[src/rtl/adsr_vca.sv]
// ADSR envelope generator feeding a VCA multiply: one shaped sample per strobe.
// Envelope/state update one cycle after the strobe, the scaled sample one cycle later.
module adsr_vca (
    input  logic               clk,
    input  logic               rst_n,
    input  logic               sample_en,
    input  logic               gate,
    input  logic [15:0]        attack_rate,
    input  logic [15:0]        decay_rate,
    input  logic [15:0]        sustain_level,
    input  logic [15:0]        release_rate,
    input  logic signed [23:0] wave_in,
    output logic signed [23:0] sample_out,
    output logic               sample_valid,
    output logic [15:0]        env_level,
    output logic [2:0]         env_state,
    output logic               busy
);

    typedef enum logic [2:0] {
        S_IDLE    = 3'd0,
        S_ATTACK  = 3'd1,
        S_DECAY   = 3'd2,
        S_SUSTAIN = 3'd3,
        S_RELEASE = 3'd4
    } state_t;

    state_t             state_q, state_d;
    logic [15:0]        env_q, env_d;
    logic signed [23:0] wave_q;
    logic               pend_q;
    logic signed [23:0] out_q;
    logic               valid_q;

    logic [16:0] attack_sum, decay_diff, release_diff;
    logic [15:0] attack_env, decay_env, release_env;
    logic        do_attack, do_release;

    // Candidate envelope values for each stage; bit 16 is carry/borrow.
    assign attack_sum   = {1'b0, env_q} + {1'b0, attack_rate};
    assign decay_diff   = {1'b0, env_q} - {1'b0, decay_rate};
    assign release_diff = {1'b0, env_q} - {1'b0, release_rate};

    assign attack_env  = (attack_rate == 16'd0 || attack_sum[16]) ? 16'hFFFF : attack_sum[15:0];
    assign decay_env   = (decay_rate == 16'd0 || decay_diff[16] || decay_diff[15:0] < sustain_level)
                         ? sustain_level : decay_diff[15:0];
    assign release_env = (release_rate == 16'd0 || release_diff[16]) ? 16'd0 : release_diff[15:0];

    // Gate fall wins over any stage completion.
    assign do_release = !gate && (state_q != S_IDLE);
    assign do_attack  = gate && (state_q == S_IDLE || state_q == S_ATTACK || state_q == S_RELEASE);

    always_comb begin
        state_d = state_q;
        env_d   = env_q;
        if (do_release) begin
            env_d   = release_env;
            state_d = (release_env == 16'd0) ? S_IDLE : S_RELEASE;
        end else if (do_attack) begin
            env_d   = attack_env;
            state_d = (attack_env == 16'hFFFF) ? S_DECAY : S_ATTACK;
        end else begin
            case (state_q)
                S_DECAY: begin
                    env_d   = decay_env;
                    state_d = (decay_env == sustain_level) ? S_SUSTAIN : S_DECAY;
                end
                S_SUSTAIN: begin
                    env_d   = sustain_level;
                    state_d = S_SUSTAIN;
                end
                default: begin
                    env_d   = 16'd0;
                    state_d = S_IDLE;
                end
            endcase
        end
    end

    // |wave| * env < 2^39, so a 40-bit signed product cannot overflow.
    logic signed [39:0] wave_ext, env_ext, product;
    assign wave_ext = {{16{wave_q[23]}}, wave_q};
    assign env_ext  = {24'd0, env_q};
    assign product  = wave_ext * env_ext;

    always_ff @(posedge clk) begin
        if (!rst_n) begin
            state_q <= S_IDLE;
            env_q   <= 16'd0;
            wave_q  <= '0;
            pend_q  <= 1'b0;
            out_q   <= '0;
            valid_q <= 1'b0;
        end else begin
            pend_q  <= sample_en;
            valid_q <= pend_q;
            if (sample_en) begin
                state_q <= state_d;
                env_q   <= env_d;
                wave_q  <= wave_in;
            end
            if (pend_q) begin
                out_q <= product[39:16];
            end
        end
    end

    assign sample_out   = out_q;
    assign sample_valid = valid_q;
    assign env_level    = env_q;
    assign env_state    = state_q;
    assign busy         = (state_q != S_IDLE);

endmodule
[config.mk]
export PLATFORM = ihp-sg13g2
export DESIGN_NAME = adsr_vca
export DESIGN_NICKNAME = d
export VERILOG_FILES = /design/src/rtl/adsr_vca.sv
export SDC_FILE = /design/constraint.sdc
export NUM_CORES = 1
export LEC_CHECK = 0
export BUFFER_PORTS_ARGS = -buffer_cell sg13g2_buf_2
export CAP_MARGIN = 10
export CORE_ASPECT_RATIO = 1.5
export CORE_UTILIZATION = 35
export CTS_CLUSTER_SIZE = 7
export DETAILED_ROUTE_END_ITERATION = 12
export PLACE_DENSITY = 0.49
export SLEW_MARGIN = 20
export SYNTH_ARGS = -nofsm -noshare
export SYNTH_HDL_FRONTEND = slang
export SYNTH_SLANG_ARGS = --single-unit
[constraint.sdc]
create_clock -name clk -period 5.4 [get_ports clk]
set_clock_uncertainty 0.1 [all_clocks]
set_input_delay 0.27 -clock clk [delete_from_list [all_inputs] [get_ports clk]]
set_output_delay 0.27 -clock clk [all_outputs]
set_load 0.05 [all_outputs]
==> run_results.csv <==
group,metric,value,unit
timing,whs,110.4,ps
die,start_util,35.17,%
timing,layout_worst_path_cycle_share,92.20,%
setup_path,cp-end-kind,"flop",
yosys,synth_top_area_share,19.18,%
placed_design,hpwl,102700,um
global_route,grtUsageTotal,9.565,%
global_route,antenna_found_initial,1,
detailed_routing,drcViolationCount,0,
setup_path,worstSetupPathType,"flop to flop",
yosys,synth.yosys.seq_area_share,7.229,%
setup_path,cpMaxStageDelayCell,"dfrbpq_2",
detailed_routing,wl_metal4,7366,um
finish,fin_nets,4601,
die,tapCellCount,0,
detailed_routing,viasPerCell,6.175,
timing,final_max_slew_viol_count,0,
clock_tree,cts_buffer_depth,2,
setup_path,max_stage_delay,250,ps
timing,relSlewSlack,80.89,%
timing,max_clock_freq,0.2009,GHz
setup_path,path_common_cell,"o21ai_1",
die,io_pins,137,
setup_path,crit_path_start_kind,"flop",
yosys,synth_cells,4284,
die,rows,118,
timing,rsz0062_at_grt,"true",
clock_tree,numClockSinks,69,
global_route,grt_overflow,0,
detailed_routing,wire_per_inst,26.63,um
power_and_ir_drop,p_total,3.034,mW
yosys,syn_area_per_cell,10.92,um^2
setup_path,crit_fanout,8,
finish,finalNonFillerCells,4518,
detailed_routing,drtAntennaViolNets,0,
clock_tree,cts_tree,"built",
yosys,synth_seq_cells,69,
worst_hold_path,hp-class,"input pin to flop",
die,fp.dieArea,161000,um^2
yosys,yosysTopAreaCell,"xnor2_1",
detailed_routing,metal2_length,69870,um
yosys,yosysWarnings,1,
timing,tns,0,ps
placed_design,gp_congestion,0.5053,
global_route,grt_pass1_vias,25720,
placed_design,dpl-instance-area,46150,um^2
global_route,grt_max_degree,17,
placed_design,place_inst,4409,
detailed_routing,drt_iter0_markers,1886,
timing,tightest_slew,479.1,ps
finish,final_util,35.95,%
power_and_ir_drop,power.leakage,5426,nW
power_and_ir_drop,p_per_area,63.49,nW/um^2
yosys,synth_flop_cell,"dfrbpq_1",
yosys,ys_top_cells_by_count,"635 x nand2_1, 618 x xnor2_1, 452 x o21ai_1",
finish,nFillCells,9280,
die,core_area,133000,um^2
finish,n_antenna_cell,0,
clock_tree,cts_buffers,17,
detailed_routing,dr_wl_metal3,43040,um
placed_design,place_ws,177.2,ps
run_status,violations,"max-fanout violations",
die,die_h,482.7,um
timing,setup_violations,0,
die,die_w,333.5,um
yosys,synth.most_common_cell,"nand2_1",
power_and_ir_drop,ir_drop,8.122,mV
clock_tree,ctsRootBufferMaster,"buf_16",
yosys,yosysUniqueCellTypes,43,
clock_tree,clock_latency,230,ps
detailed_routing,firstDrtPassIters,5,
detailed_routing,routed_wl,120300,um
detailed_routing,num_vias,27900,
clock_tree,cts_hold_buf,0,
finish,area_delta_synth_final,2.196,%
clock_tree,cts-htree-levels,4,
placed_design,port-buffer-count,136,
yosys,synthTopCellsByArea,"xnor2_1 19%, nand2_1 9.9%, o21ai_1 8.8%, dfrbpq_1 7.2%, a21oi_1 6.0%",
run_status,status,"finished, violations left",
timing,drv_fanout,1,
finish,stdcell_area,47790,um^2
yosys,syn_area,46770,um^2
timing,finalHoldViolCount,0,
setup_path,cp_data_arrival_time,4990,ps
clock_tree,clkSlewWorstSetupHoldPaths,30,ps
finish,layout-drive-gt1-share,7.282,%
timing,layout_min_cycle_time,4979,ps
global_route,grt_pass1_wl,180700,um
timing,setup_slack,421.3,ps
setup_path,crit_required,5410,ps
job,cap_viol_max_count,0,
registers in the layout, indices dropped and copies added (netlist names):
signal	count
wave_q	24
env_state	3
env_level	16
pend_q	1
sample_valid	1
sample_out	24
worst max-delay path, delay by kind of cell (launching register included):
family	cells	cell delay (ps)
AND/OR/NAND/NOR	12	1830
AO/OA/AOI/OAI	15	1720
buffers and inverters	4	620
XOR/XNOR	2	330
flip-flops	1	250
where the power goes:
part / internal [mW] / total, mW / switching (mW)
Sequential: 0.743 / 0.779 / 0.0362
Combinational: 0.609 / 1.56 / 0.949
Clock: 0.460 / 0.697 / 0.232
Total: 1.81 / 3.03 / 1.22
area by class of cell:
class	count	area (um^2)	area share (%)
clock buffers	17	771.1	1.613
repair buffers	596	4939	10.33
inverters	154	845.5	1.769
multi-input cells	3602	37270	77.97
clock inverters	11	59.88	0.1253
flip-flops and latches	69	3411	7.137
tie cells	69	500.8	1.048
worst paths after layout:
kind                        from        endpoint  slack (ps)  depth (start not counted)
setup / recovery    env_level[6]  sample_out[23]         420                         33
hold / removal       wave_in[19]      wave_q[19]         110                          3
hold reg to reg   sample_out[23]  sample_out[23]         210                          2
setup reg to reg    env_level[6]  sample_out[23]         420                         33
metal layers:
metal | vias to the layer above | global-route usage [%] | share of wire, %
Metal5 | - | 0 | 0.040
Metal3 | 755 | 12.36 | 36
Metal4 | 6 | 0.3878 | 6.1
Metal2 | 12590 | 26.99 | 58
Metal1 | 14550 | - | -
cell usage in the layout, fill, tap and decap left out, types with 63 or more instances in the layout:
master    count
a21o_1      106
a21oi_1     306
a221oi_1     73
a22oi_1     120
and2_1      123
buf_1       357
buf_2       221
inv_1       163
nand2_1     631
nand2b_1    122
nand3_1      83
nand4_1      67
nor2_1      298
nor2b_1      98
nor3_1       63
o21ai_1     452
or2_1        99
tiehi        69
xnor2_1     618
xor2_1      174
timing repair:
item / CTS / global route
setup endpoints to repair: 0 / 15
resized for setup: 0 / 71
setup buffers: 0 / 81
kinds of logic (layout without fill, tap and decap cells):
kind of cell | after synthesis | count (layout) | synth area share, %
AO/OA/AOI/OAI | 1074 | 1074 | 23.10
XOR/XNOR | 792 | 792 | 24.58
buffers and inverters | 612 | 778 | 13.22
flip-flops | 69 | 69 | 7.229
multiplexers | 43 | 43 | 1.668
other | 1 | 69 | 0.01552
AND/OR/NAND/NOR | 1693 | 1693 | 30.19
(Power assumes the default switching activity.)
